`src/rtl/tlul_cdc_host_arbiter.sv`:
```
// tlul_cdc_host_arbiter
//   Round-robin arbiter that lets several 100 MHz hosts share the single
//   main-to-peripheral TL-UL CDC crossing, one transaction in flight at a time.
//   D-channel responses are steered by the grant register, not by d_source.
//   Optional feature macro: TLUL_CDC_ARB_TIMEOUT_EN
//     defined   -> issue-to-response watchdog, error response to the host and
//                  a drain state that absorbs the late downstream traffic.
//     undefined -> no watchdog; WAIT waits indefinitely; timeout_o tied low.

package tlul_pkg;

    localparam logic [2:0] PutFullData    = 3'h0;
    localparam logic [2:0] PutPartialData = 3'h1;
    localparam logic [2:0] Get            = 3'h4;
    localparam logic [2:0] AccessAck      = 3'h0;
    localparam logic [2:0] AccessAckData  = 3'h1;

    typedef struct packed {
        logic        a_valid;
        logic [2:0]  a_opcode;
        logic [2:0]  a_param;
        logic [1:0]  a_size;
        logic [7:0]  a_source;
        logic [31:0] a_address;
        logic [3:0]  a_mask;
        logic [31:0] a_data;
        logic        d_ready;
    } tl_h2d_t;

    typedef struct packed {
        logic        d_valid;
        logic [2:0]  d_opcode;
        logic [2:0]  d_param;
        logic [1:0]  d_size;
        logic [7:0]  d_source;
        logic        d_sink;
        logic [31:0] d_data;
        logic        d_error;
        logic        a_ready;
    } tl_d2h_t;

endpackage

module tlul_cdc_host_arbiter #(
    parameter int unsigned NumHosts      = 4,
    parameter int unsigned TimeoutCycles = 1024
) (
    input  logic                                 clk_main_i,
    input  logic                                 rst_ni,
    input  tlul_pkg::tl_h2d_t [NumHosts-1:0]     tl_h2d_i,
    output tlul_pkg::tl_d2h_t [NumHosts-1:0]     tl_d2h_o,
    output tlul_pkg::tl_h2d_t                    tl_h2d_o,
    input  tlul_pkg::tl_d2h_t                    tl_d2h_i,
    output logic [$clog2(NumHosts)-1:0]          grant_o,
    output logic                                 busy_o,
    output logic                                 timeout_o
);

    localparam int unsigned GW = $clog2(NumHosts);

    localparam logic [2:0] S_IDLE  = 3'd0;
    localparam logic [2:0] S_ISSUE = 3'd1;
    localparam logic [2:0] S_WAIT  = 3'd2;
`ifdef TLUL_CDC_ARB_TIMEOUT_EN
    localparam logic [2:0] S_ERR   = 3'd3;
    localparam logic [2:0] S_DRAIN = 3'd4;
    localparam int unsigned CntW   = $clog2(TimeoutCycles);
`endif

    // Configurations outside the supported range are rejected at elaboration.
    if (NumHosts < 2 || NumHosts > 8 || TimeoutCycles < 4) begin : g_bad_cfg
        $error("tlul_cdc_host_arbiter: unsupported NumHosts/TimeoutCycles");
    end

    logic [2:0]          r_state;
    logic [GW-1:0]       r_grant;
    logic [GW-1:0]       r_last_grant;
    tlul_pkg::tl_h2d_t   r_req;

    logic [NumHosts-1:0] w_avalid;
    logic [NumHosts-1:0] w_hdready;
    logic                w_any;
    logic [GW-1:0]       w_win;
    logic                w_gnt_dready;
    logic                w_d_hs;
    logic                w_tmo;

`ifdef TLUL_CDC_ARB_TIMEOUT_EN
    logic [CntW-1:0]     r_cnt;
    logic                r_a_done;
`endif

    assign w_gnt_dready = w_hdready[r_grant];
    assign w_d_hs       = (r_state == S_WAIT) && tl_d2h_i.d_valid && w_gnt_dready;

    // Round-robin search starting one past the last winner
    always_comb begin
        logic [GW-1:0] v_idx;
        w_any = 1'b0;
        w_win = '0;
        v_idx = '0;
        for (int unsigned i = 1; i <= NumHosts; i++) begin
            v_idx = GW'((32'(r_last_grant) + i) % NumHosts);
            if (!w_any && w_avalid[v_idx]) begin
                w_any = 1'b1;
                w_win = v_idx;
            end
        end
    end

`ifdef TLUL_CDC_ARB_TIMEOUT_EN
    // Watchdog fires on the last allowed cycle unless the response lands then
    assign w_tmo = ((r_state == S_ISSUE) || (r_state == S_WAIT)) &&
                   (r_cnt == CntW'(TimeoutCycles - 1)) && !w_d_hs;
`else
    assign w_tmo = 1'b0;
`endif

    // Per-host response steering and a_ready to the round-robin winner
    for (genvar h = 0; h < NumHosts; h++) begin : g_host
        tlul_pkg::tl_d2h_t w_rsp;

        assign w_avalid[h]  = tl_h2d_i[h].a_valid;
        assign w_hdready[h] = tl_h2d_i[h].d_ready;
        assign tl_d2h_o[h]  = w_rsp;

        // Only the granted host ever sees D traffic; gated low during reset
        always_comb begin
            w_rsp = '0;
            if (rst_ni) begin
                if (r_state == S_IDLE && w_any && w_win == GW'(h)) begin
                    w_rsp.a_ready = 1'b1;
                end
                if (r_grant == GW'(h)) begin
                    if (r_state == S_WAIT) begin
                        w_rsp         = tl_d2h_i;
                        w_rsp.a_ready = 1'b0;
                    end
`ifdef TLUL_CDC_ARB_TIMEOUT_EN
                    else if (r_state == S_ERR) begin
                        w_rsp.d_valid  = 1'b1;
                        w_rsp.d_error  = 1'b1;
                        w_rsp.d_opcode = (r_req.a_opcode == tlul_pkg::Get) ?
                                         tlul_pkg::AccessAckData : tlul_pkg::AccessAck;
                        w_rsp.d_source = r_req.a_source;
                        w_rsp.d_size   = r_req.a_size;
                        w_rsp.d_data   = '0;
                    end
`endif
                end
            end
        end
    end

    // Downstream request: held A fields plus state-dependent valid/ready
    always_comb begin
        tl_h2d_o         = r_req;
        tl_h2d_o.a_valid = 1'b0;
        tl_h2d_o.d_ready = 1'b0;
        if (rst_ni) begin
            case (r_state)
                S_ISSUE: tl_h2d_o.a_valid = 1'b1;
                S_WAIT:  tl_h2d_o.d_ready = w_gnt_dready;
`ifdef TLUL_CDC_ARB_TIMEOUT_EN
                // A request may still be pending when the watchdog fired
                S_ERR:   tl_h2d_o.a_valid = !r_a_done;
                S_DRAIN: begin
                    tl_h2d_o.a_valid = !r_a_done;
                    tl_h2d_o.d_ready = r_a_done;
                end
`endif
                default: ;
            endcase
        end
    end

    // Main transaction FSM, grant bookkeeping and A-field capture
    always_ff @(posedge clk_main_i or negedge rst_ni) begin
        if (!rst_ni) begin
            r_state      <= S_IDLE;
            r_grant      <= '0;
            r_last_grant <= GW'(NumHosts - 1);
            r_req        <= '0;
        end else begin
            case (r_state)
                S_IDLE: begin
                    if (w_any) begin
                        r_state      <= S_ISSUE;
                        r_grant      <= w_win;
                        r_last_grant <= w_win;
                        r_req        <= tl_h2d_i[w_win];
                    end
                end
                S_ISSUE: begin
`ifdef TLUL_CDC_ARB_TIMEOUT_EN
                    if (w_tmo)                 r_state <= S_ERR;
                    else
`endif
                    if (tl_d2h_i.a_ready)      r_state <= S_WAIT;
                end
                S_WAIT: begin
                    if (w_d_hs)                r_state <= S_IDLE;
`ifdef TLUL_CDC_ARB_TIMEOUT_EN
                    else if (w_tmo)            r_state <= S_ERR;
`endif
                end
`ifdef TLUL_CDC_ARB_TIMEOUT_EN
                S_ERR: begin
                    if (w_gnt_dready)          r_state <= S_DRAIN;
                end
                S_DRAIN: begin
                    if (r_a_done && tl_d2h_i.d_valid) r_state <= S_IDLE;
                end
`endif
                default:                       r_state <= S_IDLE;
            endcase
        end
    end

`ifdef TLUL_CDC_ARB_TIMEOUT_EN
    // Issue-to-response cycle counter, restarted whenever a new grant issues
    always_ff @(posedge clk_main_i or negedge rst_ni) begin
        if (!rst_ni) begin
            r_cnt <= '0;
        end else if (r_state == S_IDLE) begin
            if (w_any) r_cnt <= '0;
        end else if (r_state == S_ISSUE || r_state == S_WAIT) begin
            r_cnt <= r_cnt + 1'b1;
        end
    end

    // Remembers whether the downstream already took the A beat
    always_ff @(posedge clk_main_i or negedge rst_ni) begin
        if (!rst_ni) begin
            r_a_done <= 1'b0;
        end else if (r_state == S_IDLE) begin
            r_a_done <= 1'b0;
        end else if (r_state == S_ISSUE || r_state == S_ERR || r_state == S_DRAIN) begin
            if (!r_a_done && tl_d2h_i.a_ready) r_a_done <= 1'b1;
        end
    end
`endif

    assign grant_o   = r_grant;
    assign busy_o    = (r_state != S_IDLE);
    assign timeout_o = w_tmo;

endmodule

```
`config.mk`:
```
export PLATFORM = asap7
export DESIGN_NAME = tlul_cdc_host_arbiter
export DESIGN_NICKNAME = d
export VERILOG_FILES = /design/src/rtl/tlul_cdc_host_arbiter.sv
export SDC_FILE = /design/constraint.sdc
export NUM_CORES = 1
export LEC_CHECK = 0
export BUFFER_PORTS_ARGS = -buffer_cell BUFx2_ASAP7_75t_R
export CORE_AREA = 1 1 22.8 23
export CORNER = TC
export CTS_CLUSTER_DIAMETER = 20
export DETAILED_ROUTE_END_ITERATION = 8
export DIE_AREA = 0 0 23.8 24
export PLACE_DENSITY = 0.57
export RECOVER_POWER = 25
export REMOVE_ABC_BUFFERS = 1
export SYNTH_ARGS = -nofsm -noshare
export SYNTH_HDL_FRONTEND = slang
export SYNTH_SLANG_ARGS = --single-unit
```
`constraint.sdc`:
```
# times in ps, capacitances in fF
create_clock -name clk_main_i -period 320 [get_ports clk_main_i]
set_input_delay 16 -clock clk_main_i [delete_from_list [all_inputs] [get_ports clk_main_i]]
set_output_delay 16 -clock clk_main_i [all_outputs]
set_load 1 [all_outputs]
```
=== After elaboration in Yosys (flattened, before gate mapping) ===
Index checks and enable logic that the tools add are counted.

* Register bits: 91
* Latch bits: 0
* Bits in writable memories: 0
* Memory bits (read-only): 0
* Input bits: 398
* Output and inout port bits: 298
* Logic and storage cells: 94
* Memories kept: 0

* Add/subtract/negate cells: 4
* Multiply operators: 0
* Div/mod/pow operators: 0
* $lt $le $gt $ge: 6
* Eq/ne operators: 11
* Shift operators: 0
* Mux-type cells: 44
* Bitwise logic cells: 0
* Reductions and logical operators: 19

{| class="wikitable"
|+ Operators with widths
! cell !! number
|-
| 52-bit 2-to-1 mux || 12
|-
| 86-bit binary-select mux with 2-bit select || 1
|-
| 85-bit 2-to-1 mux || 1
|-
| 2-bit by 3-bit less-than comparator with 1-bit output, second input constant || 6
|-
| 1-bit 2-to-1 mux || 17
|-
| 1-bit binary-select mux with 2-bit select || 5
|-
| 1-bit logical AND || 10
|-
| 3-bit 2-to-1 mux || 3
|-
| 3-bit one-hot mux with 3 select lines || 1
|-
| 2-bit == test, second input constant || 4
|-
| 2-bit 2-to-1 mux || 4
|-
| 2-bit inequality test, second input constant || 3
|-
| 2-bit by 1-bit adder with 2-bit output, second input constant || 2
|-
| 2-bit adder, second input constant || 2
|-
| 2-bit by 1-bit == test with 1-bit output, second input constant || 2
|-
| 2-bit logical NOT || 2
|-
| 3-bit by 1-bit == test with 1-bit output, second input constant || 1
|-
| 3-bit by 2-bit == test with 1-bit output, second input constant || 1
|-
| 1-bit logical NOT || 3
|-
| 3-bit logical NOT || 1
|-
| 3-bit AND reduction || 1
|-
| 3-bit nonzero test || 1
|-
| 2-bit AND reduction || 1
|}

=== Logic depth before layout (Yosys ltp) ===
Gate-level depths: netlist of the first run.

* Word-level depth: 19
* Depth in mapped cells: 8
* Mapped depth without buffers: 6

=== Worst setup path before layout of the first run ===
No wires, ideal clock.

* Kind: reg-to-reg
* Start point: register r_last_grant[1]
* End point: register r_req, in the netlist tl_h2d_o[74]
* Setup time: 18.8 ps
* Data arrival time: 285.5 ps
* Required time: 301.2 ps
* Setup slack: 15.7 ps
* Cell stages (with the launch flop): 9
* Clock period less this slack: 304.3 ps
* Path through: DFFASRHQNx1 -> AND2x2 -> AO21x1 -> AOI22x1 -> BUFx2 -> BUFx2 -> AND3x1 -> OA21x2 -> OA22x2

* Word-level cells in the longest chain between the ends: 15
* Elaborated cells on any way between the ends: 29

{| class="wikitable"
|+ Ends and longest elaborated chain
! what !! RTL line !! RTL
|-
| start, declared || 77 || <nowiki>logic [GW-1:0] r_last_grant;</nowiki>
|-
| start signal, assigned || 182 || <nowiki>r_last_grant <= GW'(NumHosts - 1);</nowiki>
|-
| start signal, assigned || 190 || <nowiki>r_last_grant <= w_win;</nowiki>
|-
| 2-bit by 1-bit adder with 2-bit output || 103 || <nowiki>v_idx = GW'((32'(r_last_grant) + i) % NumHosts);</nowiki>
|-
| 1-bit binary-select mux with 2-bit select || 104 || <nowiki>if (!w_any && w_avalid[v_idx]) begin</nowiki>
|-
| 1-bit 2-to-1 mux (implied by the code) || 104 ||
|-
| 1-bit 2-to-1 mux || 104 ||
|-
| 1-bit logical NOT || 104 ||
|-
| 1-bit logical AND || 104 ||
|-
| 1-bit 2-to-1 mux || 104 ||
|-
| 1-bit logical NOT || 104 ||
|-
| 1-bit logical AND || 104 ||
|-
| 1-bit 2-to-1 mux || 104 ||
|-
| 1-bit logical NOT || 104 ||
|-
| 1-bit logical AND || 104 ||
|-
| 2-bit 2-to-1 mux || 104 ||
|-
| 86-bit binary-select mux with 2-bit select || 191 || <nowiki>r_req <= tl_h2d_i[w_win];</nowiki>
|-
| 85-bit 2-to-1 mux (implied by the code) || 191 ||
|-
| end signal, assigned || 191 ||
|-
| end, declared || 78 || <nowiki>tlul_pkg::tl_h2d_t r_req;</nowiki>
|}

Several ways; a longest one is shown, not always the timed one. The select of a mux whose other input is x is not followed.
A chain may end at the register's enable or synchronous reset.

==> impl_results.md, run 1 <==
* First-pass GRT wire length at between 8000 and 9000 um
* Via count of the first global-routing pass at 13,680
* Clock Latency Late Sink at 58 ps
* CP delay by family, top: compound AO/OA/AOI/OAI gates
* Iter 0 DRT Violations at 297
* Fin crit share at 109.6%
* CP Launch Type: register
* Critical Path Most Common Cell: BUFx6f
* Largest net degree at the start of global routing at 85
* Pleak at 167.0 nW
* Num ports at just under 700
* RSZ-0062 raised after global routing: yes
* Final setup violation count at 87
* Die Width at 23.80 um
* Avg WL per Cell at 2.858 um
* Synth cell types at 27
* CP max stage delay at 77 ps
* Placer congestion estimate at 0.5923
* Chip Height at 24 um
* Sw Ratio at 41.40%
* Num CTS Buffers at 9
* TritonCTS clock tree: built
* Critical Path Start: r_last_grant[1]
* Kind of critical path: reg -> out
* Crit path DAT at approximately 330 ps
* Critical Path RT at 304 ps
* Share of cells above drive strength 1 at about three fifths
* Max-cap viol count at 0
* Drt via density at 7.288
* Synth-to-layout area growth at 59.23%
* Final Hold Fails at 0
* GRT Util Overall at 11.38%
* H-tree levels at 3
* Worst setup margin at -30.85 ps
* Failing checks: negative setup slack
* Post-synthesis sequential area ratio at 28.18%
* Clock-pin slew on the worst setup and hold paths at between 20 and 25 ps
* F_max at between 2000 and 3000 MHz
* Clock root buffer: BUFx8
* Power Density at 16,700 nW/um^2
* Gate power share at between 70% and 80%
* Cells after synthesis at 987
* Post-route ant nets at 0
* Starting Density at 25.44%
* Total grt overflow at 0
* Fin crit period at roughly 350 ps
* First drt pass iteration count at 4
* Headroom to the max-slew limit at roughly 11%
* Hold Startpoint: tl_h2d_i[204]
* Die ar. at 571.2 um^2
* FF-to-FF Start: r_last_grant[1]
* Share of total power in sequential cells at around a fifth
* Core area at 475.9 um^2
* Max Buffers Root-to-Sink at 2
* Outcome: complete, but fails checks
* Switching power at between 1 and 1.5 mW
* Final #Nets at 2,239
* Internal at 1.887 mW
* Worst Path Max Fanout at 5
* Via count at 14,640
* Hold Crit Class: in -> reg
* Synth warn at 1
* CP bufs+invs at 3
* Count of state elements after synthesis at 90
* DP Worst Slack at between 4 and 5 ps
* Hpwl dp at 4425 um
* Worst-Margin Slew at 284.6 ps
* Clk pwr share at 8.0%
* Clk sinks at 90
* Avg Cell Area, Syn at 0.1227 um^2
* Peak VDD IR at 0.005533 V
* DRC Markers at 0
* Site row count at 81
* Total routed wirelength at 5738 um
* Slowest cell on crit path: DFFASRHQNx1
* Slew Viols, Final at 0
* I/O Buffers at 694
* Inserted Diodes at 0
* Fill cell count at 2,412
* Worst Skew at about 4.3 ps
* Nature of the critical path endpoint: output pin
* Overall Power at approximately 3.2 mW
* Worst-path cell chain: AND2x2 > AO21x1 > AO32x2 > BUFx6f > OA21x2 > BUFx6f > AND3x1 > BUFx3
* Post-synthesis cell area at 121.1 um^2
-- logic make-up after synthesis --
family / count (synthesis) / share of synthesized area, %
other: 2 / 0.07225
buffers and inverters: 218 / 11.26
flip-flops: 90 / 28.18
AND/OR/NAND/NOR: 319 / 23.22
AO/OA/AOI/OAI: 358 / 37.27
-- Yosys cell counts (all sizes together) --
cell type | instances | area (um^2)
BUF | 124 | 9.506
OR2 | 2 | 0.1750
AOI22 | 16 | 2.333
AND2 | 5 | 0.4374
AND3 | 302 | 26.42
AO22 | 1 | 0.1312
NOR2 | 2 | 0.1750
TIEHI | 1 | 0.04374
NOR3 | 1 | 0.2916
OA21 | 158 | 16.13
OR3 | 2 | 0.1750
OAI21 | 18 | 2.100
NAND2 | 5 | 0.4374
AOI21 | 3 | 0.3499
DFFASRHQN | 90 | 34.12
AO32 | 3 | 0.3499
AO221 | 69 | 10.06
INV | 94 | 4.126
OA22 | 69 | 10.06
OA211 | 1 | 0.1166
AOI221 | 15 | 3.062
TIELO | 1 | 0.04374
AO21 | 5 | 0.4374
-- power groups by stage --
stage | Combinational [mW] | Clock [mW] | Sequential, mW
floorplan | 1.40 | 0 | 0.690
global placement | 2.12 | 0 | 0.697
detailed placement | 2.12 | 0 | 0.698
CTS | 2.21 | 0.260 | 0.689
global route | 2.37 | 0.270 | 0.696
finish | 2.27 | 0.258 | 0.688
-- through the flow --
stage          setup TNS (ps)  instances  util, %  hold WS (ps)  area [um^2]
2_1_floorplan          -44733        952        -        -10.67        115.5
3_3_place_gp                0       1869    37.56         39.53        178.8
3_5_place_dp                0       1869    37.56         39.06        178.8
4_1_cts                -896.3       1989    39.97       0.02699        190.2
5_1_grt                 -2139       2008    40.50        0.2393        192.8
6_report                -1525       2008    40.50         2.095        192.8
-- flip-flops by register name, indices dropped and copies added, names as in the netlist --
signal        cells
tl_h2d_o         84
grant_o           2
r_last_grant      2
r_state           2
-- cell type report --
| type | count | area (um^2) | area share (%) |
|---|---|---|---|
| well taps | 162 | 4.724 | 2.450 |
| clock buffers | 10 | 1.750 | 0.9076 |
| flip-flops and latches | 90 | 34.12 | 17.70 |
| inverters | 94 | 4.126 | 2.140 |
| clock inverters | 6 | 0.9914 | 0.5143 |
| tie cells | 91 | 3.980 | 2.065 |
| multi-input cells | 677 | 73.48 | 38.12 |
| repair buffers | 878 | 69.60 | 36.11 |
-- worst reg2reg max path, stage by stage, from the launching register on --
cell and delay, ps:
DFFASRHQNx1 77, AND2x2 31, AO21x1 25, AO32x2 41, BUFx6f 19, BUFx3 29, BUFx12f 29, OA21x2 42
OA21x2 24, OA22x2 25
-- routing by layer --
metal  global-route usage, %  vias to the layer above  wire length [um]  share of wire, %
M1                         -                     5284                 -                 -
M2                     21.43                     7566              1686                29
M3                     22.29                     1438              2599                45
M4                     7.211                      347              1037                18
M5                     5.185                        0               415               7.2
M6                         0                        0                 0                 0
M7                         0                        -                 0                 0
-- layout by cell type (no fill, tap or decap), types with 2 or more instances in the layout --
master        synthesis  final
BUFx10                0      4
INVx4                 0      2
BUFx3                 4     49
BUFx2               112    787
OR3x1                 2      2
AND3x1              302    300
OA22x2               69     69
OAI21x1              18     18
BUFx8                 0     10
AOI221x1             15     15
AO221x1              69     69
AOI21x1               3      3
AO32x1                3      2
AO21x1                5      4
NOR2x1                2      2
OA21x2              158    158
TIEHIx1               1     90
BUFx6f                2     22
OR2x2                 2      2
NAND2x1               5      5
CKINVDCx5p33          0      2
AND2x2                5      4
BUFx4f                6      2
INVx1                93     93
BUFx12f               0     12
AOI22x1              16     16
DFFASRHQNx1          90     90
-- path summary, 6_finish.rpt --
check / cells past startpoint / slack (ps) / to
max in group asynchronous: 4 / 148 / r_last_grant[0]
min in group asynchronous: 4 / 8 / tl_h2d_o[26]
hold / removal: 4 / 2 / tl_h2d_o[32]
hold reg to reg: 1 / 57 / tl_h2d_o[32]
setup / recovery: 8 / -31 / tl_d2h_o[52]
setup reg to reg: 9 / -28 / tl_h2d_o[63]
-- timing repair --
item                                   4_1_cts  5_1_grt
cloned                                       2        2
endpoints found under the hold margin       91        8
hold buffers                                89        8
setup endpoints to repair                  196      195
setup buffers                               13        9
resized for setup                           18       16
pin swaps                                    8       13
(Power assumes the default switching activity.)
==> inputs of run 2 (changes only) <==
- SETUP_SLACK_MARGIN: not set -> 10.0
==> impl_results.md, run 2 (synthesis results as in run 1) <==
* Clock Latency Late Sink at ~57 ps
* Fin crit share at 109.9%
* Hpwl dp at around 4400 um
* Non-Filler Instances at 2,020
* Final Hold Fails at 0
* Most frequent cells in the layout: 789 x BUFx2, 300 x AND3x1, 158 x OA21x2
* Multi-input gate area at 73.59 um^2
* Top routing layer in use: M5
* Headroom to the max-slew limit at 20.88%
* WL M4 at 1057 um
* Via count at 14,810
* Pleak at 171.6 nW
* Outcome: complete, but fails checks
* Inserted Diodes at 0
* Max-cap viol count at 0
* Critical Path RT at 373 ps
* I/O Buffers at 694
* Starting Density at 25.44%
* DRC Markers at 0
* Core Util, Final at between 40% and 50%
* Worst setup margin at -31.81 ps
* Drt via density at between 7 and 8
* Commonest non-fill, non-tap cell in the layout: BUFx2
* Design Area, Final at 195.2 um^2
* Clock root buffer: BUFx8
* Worst Path Max Fanout at 24
* First-pass GRT wire length at about 8000 um
* Fin crit period at 351.8 ps
* H-tree levels at 3
* Placed Cells at 1,869
* CP Launch Type: register
* Clock-pin slew on the worst setup and hold paths at 19 ps
* TritonCTS clock tree: built
* Site row count at 81
* WL M3 at 2646 um
* RSZ-0062 raised after global routing: yes
* Synth-to-layout area growth at 61.22%
* Total grt overflow at 0
* Num ports at just under 700
* Num CTS Buffers at 9
* Final TNS setup at -1814 ps
* Final setup violation count at 88
* Register area at 34.12 um^2
* CP bufs+invs at 3
* Hold Crit Class: in -> reg
* CP max stage delay at 77 ps
* Post-route ant nets at 0
* Worst Skew at 3.498 ps
* Peak VDD IR at ~0.0057 V
* Crit path DAT at roughly 400 ps
* Final #Nets at 2,251
* Worst-Margin Slew at 253.2 ps
* Worst-path cell chain: AND2x2 > AO21x1 > AO32x2 > BUFx6f > BUFx3 > BUFx12f > OA21x2 > OA21x2 > OA22x2
* Final hold slack at around 3.3 ps
* Chip Height at 24 um
* CP delay by family, top: compound AO/OA/AOI/OAI gates
* Fill cell count at around 2,400
* Kind of critical path: reg -> reg
* Critical Path Most Common Cell: OA21x2
* Via count of the first global-routing pass at 13,680
* Overall Power at 3.293 mW
* Failing checks: negative setup slack
* DP Worst Slack at 4.505 ps
* Placer congestion estimate at slightly below 0.6
* Share of cells above drive strength 1 at 61.79%
* Number of flip-flops in the largest register at 84
* Total routed wirelength at between 5000 and 6000 um
* Wl on M2 at 1705 um
* Avg WL per Cell at between 2 and 3 um
* Post-DP Area at 178.8 um^2
* Core area at 475.9 um^2
* Die Width at 23.80 um
* Max Buffers Root-to-Sink at 2
* Die ar. at approximately 570 um^2
* F_max at 2842 MHz
* GRT Util Overall at 11.42%
* Clk sinks at 90
* Iter 0 DRT Violations at 271
* Power Density at 16,870 nW/um^2
* Slowest cell on crit path: DFFASRHQNx1
* First drt pass iteration count at 4
* Nature of the critical path endpoint: register
* Largest net degree at the start of global routing at 85
* Slew Viols, Final at 0
==> run 2: power breakdown <==
group / switching, mW / internal [mW]
clock: 0.141 / 0.117
combinational: 1.14 / 1.21
sequential: 0.0724 / 0.616
total: 1.35 / 1.94
==> run 2: path summary, 6_finish.rpt <==
path | startpoint | slack (ps) | cells past startpoint | to
worst max-delay path | r_last_grant[1] | -32 | 9 | tl_h2d_o[63]
worst min-delay path | tl_h2d_i[275] | 3 | 4 | tl_h2d_o[17]
worst max register to register | r_last_grant[1] | -32 | 9 | tl_h2d_o[63]
worst min register to register | tl_h2d_o[32] | 56 | 1 | tl_h2d_o[32]
max in group asynchronous | rst_ni | 161 | 4 | r_last_grant[0]
min in group asynchronous | rst_ni | 15 | 4 | r_state[1]
==> run 2: layout make-up <==
cell class                      instances  area share, %
Multi-Input combinational cell        677          37.70
Timing Repair Buffer                  890          36.84
Sequential cell                        90          17.48
Tap cell                              162          2.420
Inverter                               94          2.121
Tie cell                               91          2.039
Clock buffer                           10         0.8963
Clock inverter                          6         0.5079
==> run 2: per-layer routing <==
layer	vias to the layer above	track usage, %
M4	345	7.217
M5	0	5.178
M3	1496	22.38
M1	5308	-
M6	0	0
M7	-	0
M2	7660	21.54
==> run 2: worst reg2reg max path, stage by stage (launching register included) <==
cell and delay [ps]:
DFFASRHQNx1 77, AND2x2 31, AO21x1 25, AO32x2 41, BUFx6f 19, BUFx3 33
BUFx12f 32, OA21x2 40, OA21x2 24, OA22x2 25
==> run 2: what timing repair did <==
item,in CTS,in global routing
hold endpoints to repair,91,10
hold buffers,88,11
cloned,4,8
setup buffers,14,10
setup endpoints to repair,259,238
gates resized for setup,30,28
pin swaps,7,27
==> inputs of run 3 (changes only) <==
- REMOVE_ABC_BUFFERS: 1 -> not set
==> impl_results.md, run 3 (synthesis results as in run 1) <==
* Number of flip-flops in the largest register at 84
* Slew Viols, Final at 0
* Core area at 475.9 um^2
* Placer congestion estimate at 0.5985
* Post-route ant nets at 0
* Inserted Diodes at 0
* Design Area, Final at 197.3 um^2
* Chip Height at around 24 um
* Final Hold Fails at 0
* Via count of the first global-routing pass at 13,500
* F_max at 2933 MHz
* Fill cell count at 2,340
* Avg WL per Cell at 2.896 um
* Num ports at 696
* TritonCTS clock tree: built
* Pleak at 177.9 nW
* First drt pass iteration count at 4
* Hold Crit Class: in -> reg
* CP Launch Type: register
* Slowest cell on crit path: DFFASRHQNx1
* Worst Path Max Fanout at 4
* Site row count at just over 80
* Fin crit share at 106.5%
* Fin crit period at 340.9 ps
* First-pass GRT wire length at 8051 um
* Hpwl dp at roughly 4200 um
* Clock Latency Late Sink at roughly 60 ps
* Post-DP Area at 176.4 um^2
* H-tree levels at 3
* Nature of the critical path endpoint: output pin
* Worst-path cell chain: AND2x2 > AO21x1 > AO32x2 > OA21x2 > BUFx12f > AND3x1 > BUFx3
* Core Util, Final at a little over 40%
* Critical Path RT at 304 ps
* R2R cell count at 8
* Drt via density at around 7.3
* Power Density at 17,080 nW/um^2
* DRC Markers at 0
* CP max stage delay at 75 ps
* Largest net degree at the start of global routing at 96
* I/O Buffers at 694
* Clk sinks at 90
* Max-cap viol count at 0
* Outcome: complete, but fails checks
* Synth-to-layout area growth at 62.97%
* Worst-Margin Slew at 236.8 ps
* Total routed wirelength at slightly below 6000 um
* Worst Skew at 4.120 ps
* Crit path DAT at 325 ps
* Failing checks: negative setup slack
* Via count at 14,810
* Die Width at 23.80 um
* GRT Util Overall at 11.36%
* Peak VDD IR at 0.006286 V
* Clock-pin slew on the worst setup and hold paths at 24 ps
* Max Buffers Root-to-Sink at 2
* Starting Density at between 20% and 30%
* Iter 0 DRT Violations at 333
* Num CTS Buffers at 9
* Die ar. at about 570 um^2
* Clock root buffer: BUFx8
* Headroom to the max-slew limit at 25.98%
* Final #Nets at 2,256
* RSZ-0062 raised after global routing: yes
* Commonest non-fill, non-tap cell in the layout: BUFx2
* Worst setup margin at -20.89 ps
* Hold path depth at 4
* Total grt overflow at 0
* Share of cells above drive strength 1 at 62.10%
* Most frequent cells in the layout: 767 x BUFx2, 297 x AND3x1, 158 x OA21x2
* Final setup violation count at 77
* Kind of critical path: reg -> out
==> run 3: changes by cell type in the layout (fill, tap and decap cells not counted), sizes merged <==
cell     previous run  this run
BUF               900       907
CKINVDC             2         0
==> run 3: worst paths after layout <==
path                                 start              end  slack, ps
max in group asynchronous           rst_ni  r_last_grant[1]        191
setup / recovery           r_last_grant[1]    tl_d2h_o[156]        -21
min in group asynchronous           rst_ni       grant_o[0]         17
hold / removal               tl_h2d_i[266]      tl_h2d_o[8]          1
hold reg to reg               tl_h2d_o[50]     tl_h2d_o[50]         57
setup reg to reg           r_last_grant[1]     tl_h2d_o[77]        -18
==> run 3: per-layer routing <==
metal | share of wire (%) | wire length, um | global-route usage [%]
M7 | 0.034 | 2 | 0
M4 | 18 | 1041 | 7.292
M3 | 46 | 2674 | 21.94
M5 | 7.1 | 417 | 5.338
M2 | 29 | 1728 | 21.56
M6 | 0 | 0 | 0
==> run 3: what timing repair did <==
action,in CTS,in global routing
setup buffers,22,7
hold buffers,106,4
endpoints found under the setup margin,253,266
resized for setup,64,78
cloned,9,11
pin swaps,28,65
hold endpoints to repair,99,6
==> run 3: where the power goes <==
group          internal [mW]  switching, mW  total, mW
clock network          0.137          0.137      0.274
registers              0.616         0.0730      0.689
logic                   1.24           1.17       2.41
total                   1.99           1.38       3.37
==> run 3: per-stage QoR <==
stage / setup TNS (ps) / instances / total power [mW] / worst slack [ps] / hold slack (ps)
6_report: -642.8 / 2025 / 3.370 / -20.89 / 1.354
5_1_grt: -1125 / 2025 / 3.487 / -30.28 / 0.1030
4_1_cts: -284.8 / 2004 / 3.246 / -20.75 / 0.002179
3_5_place_dp: 0 / 1851 / 2.759 / 2.087 / 44.16
3_3_place_gp: 0 / 1851 / 2.753 / 4.470 / 44.15
2_1_floorplan: 0 / 1076 / 2.209 / 15.68 / -10.67
==> run 3: area by class of cell <==
class / count / area [um^2] / share of cell area (%)
multi-input cells: 677 / 73.89 / 37.45
inverters: 94 / 4.141 / 2.099
well taps: 162 / 4.724 / 2.394
clock inverters: 4 / 0.3937 / 0.1995
clock buffers: 12 / 2.129 / 1.079
flip-flops and latches: 90 / 34.12 / 17.29
repair buffers: 895 / 73.94 / 37.47
tie cells: 91 / 3.980 / 2.017
==> run 3: critical path, delay by kind of cell (launching register included) <==
family,cells,cell delay [ps]
simple gates,2,46
flops,1,75
compound gates,3,102
buf+inv,2,40
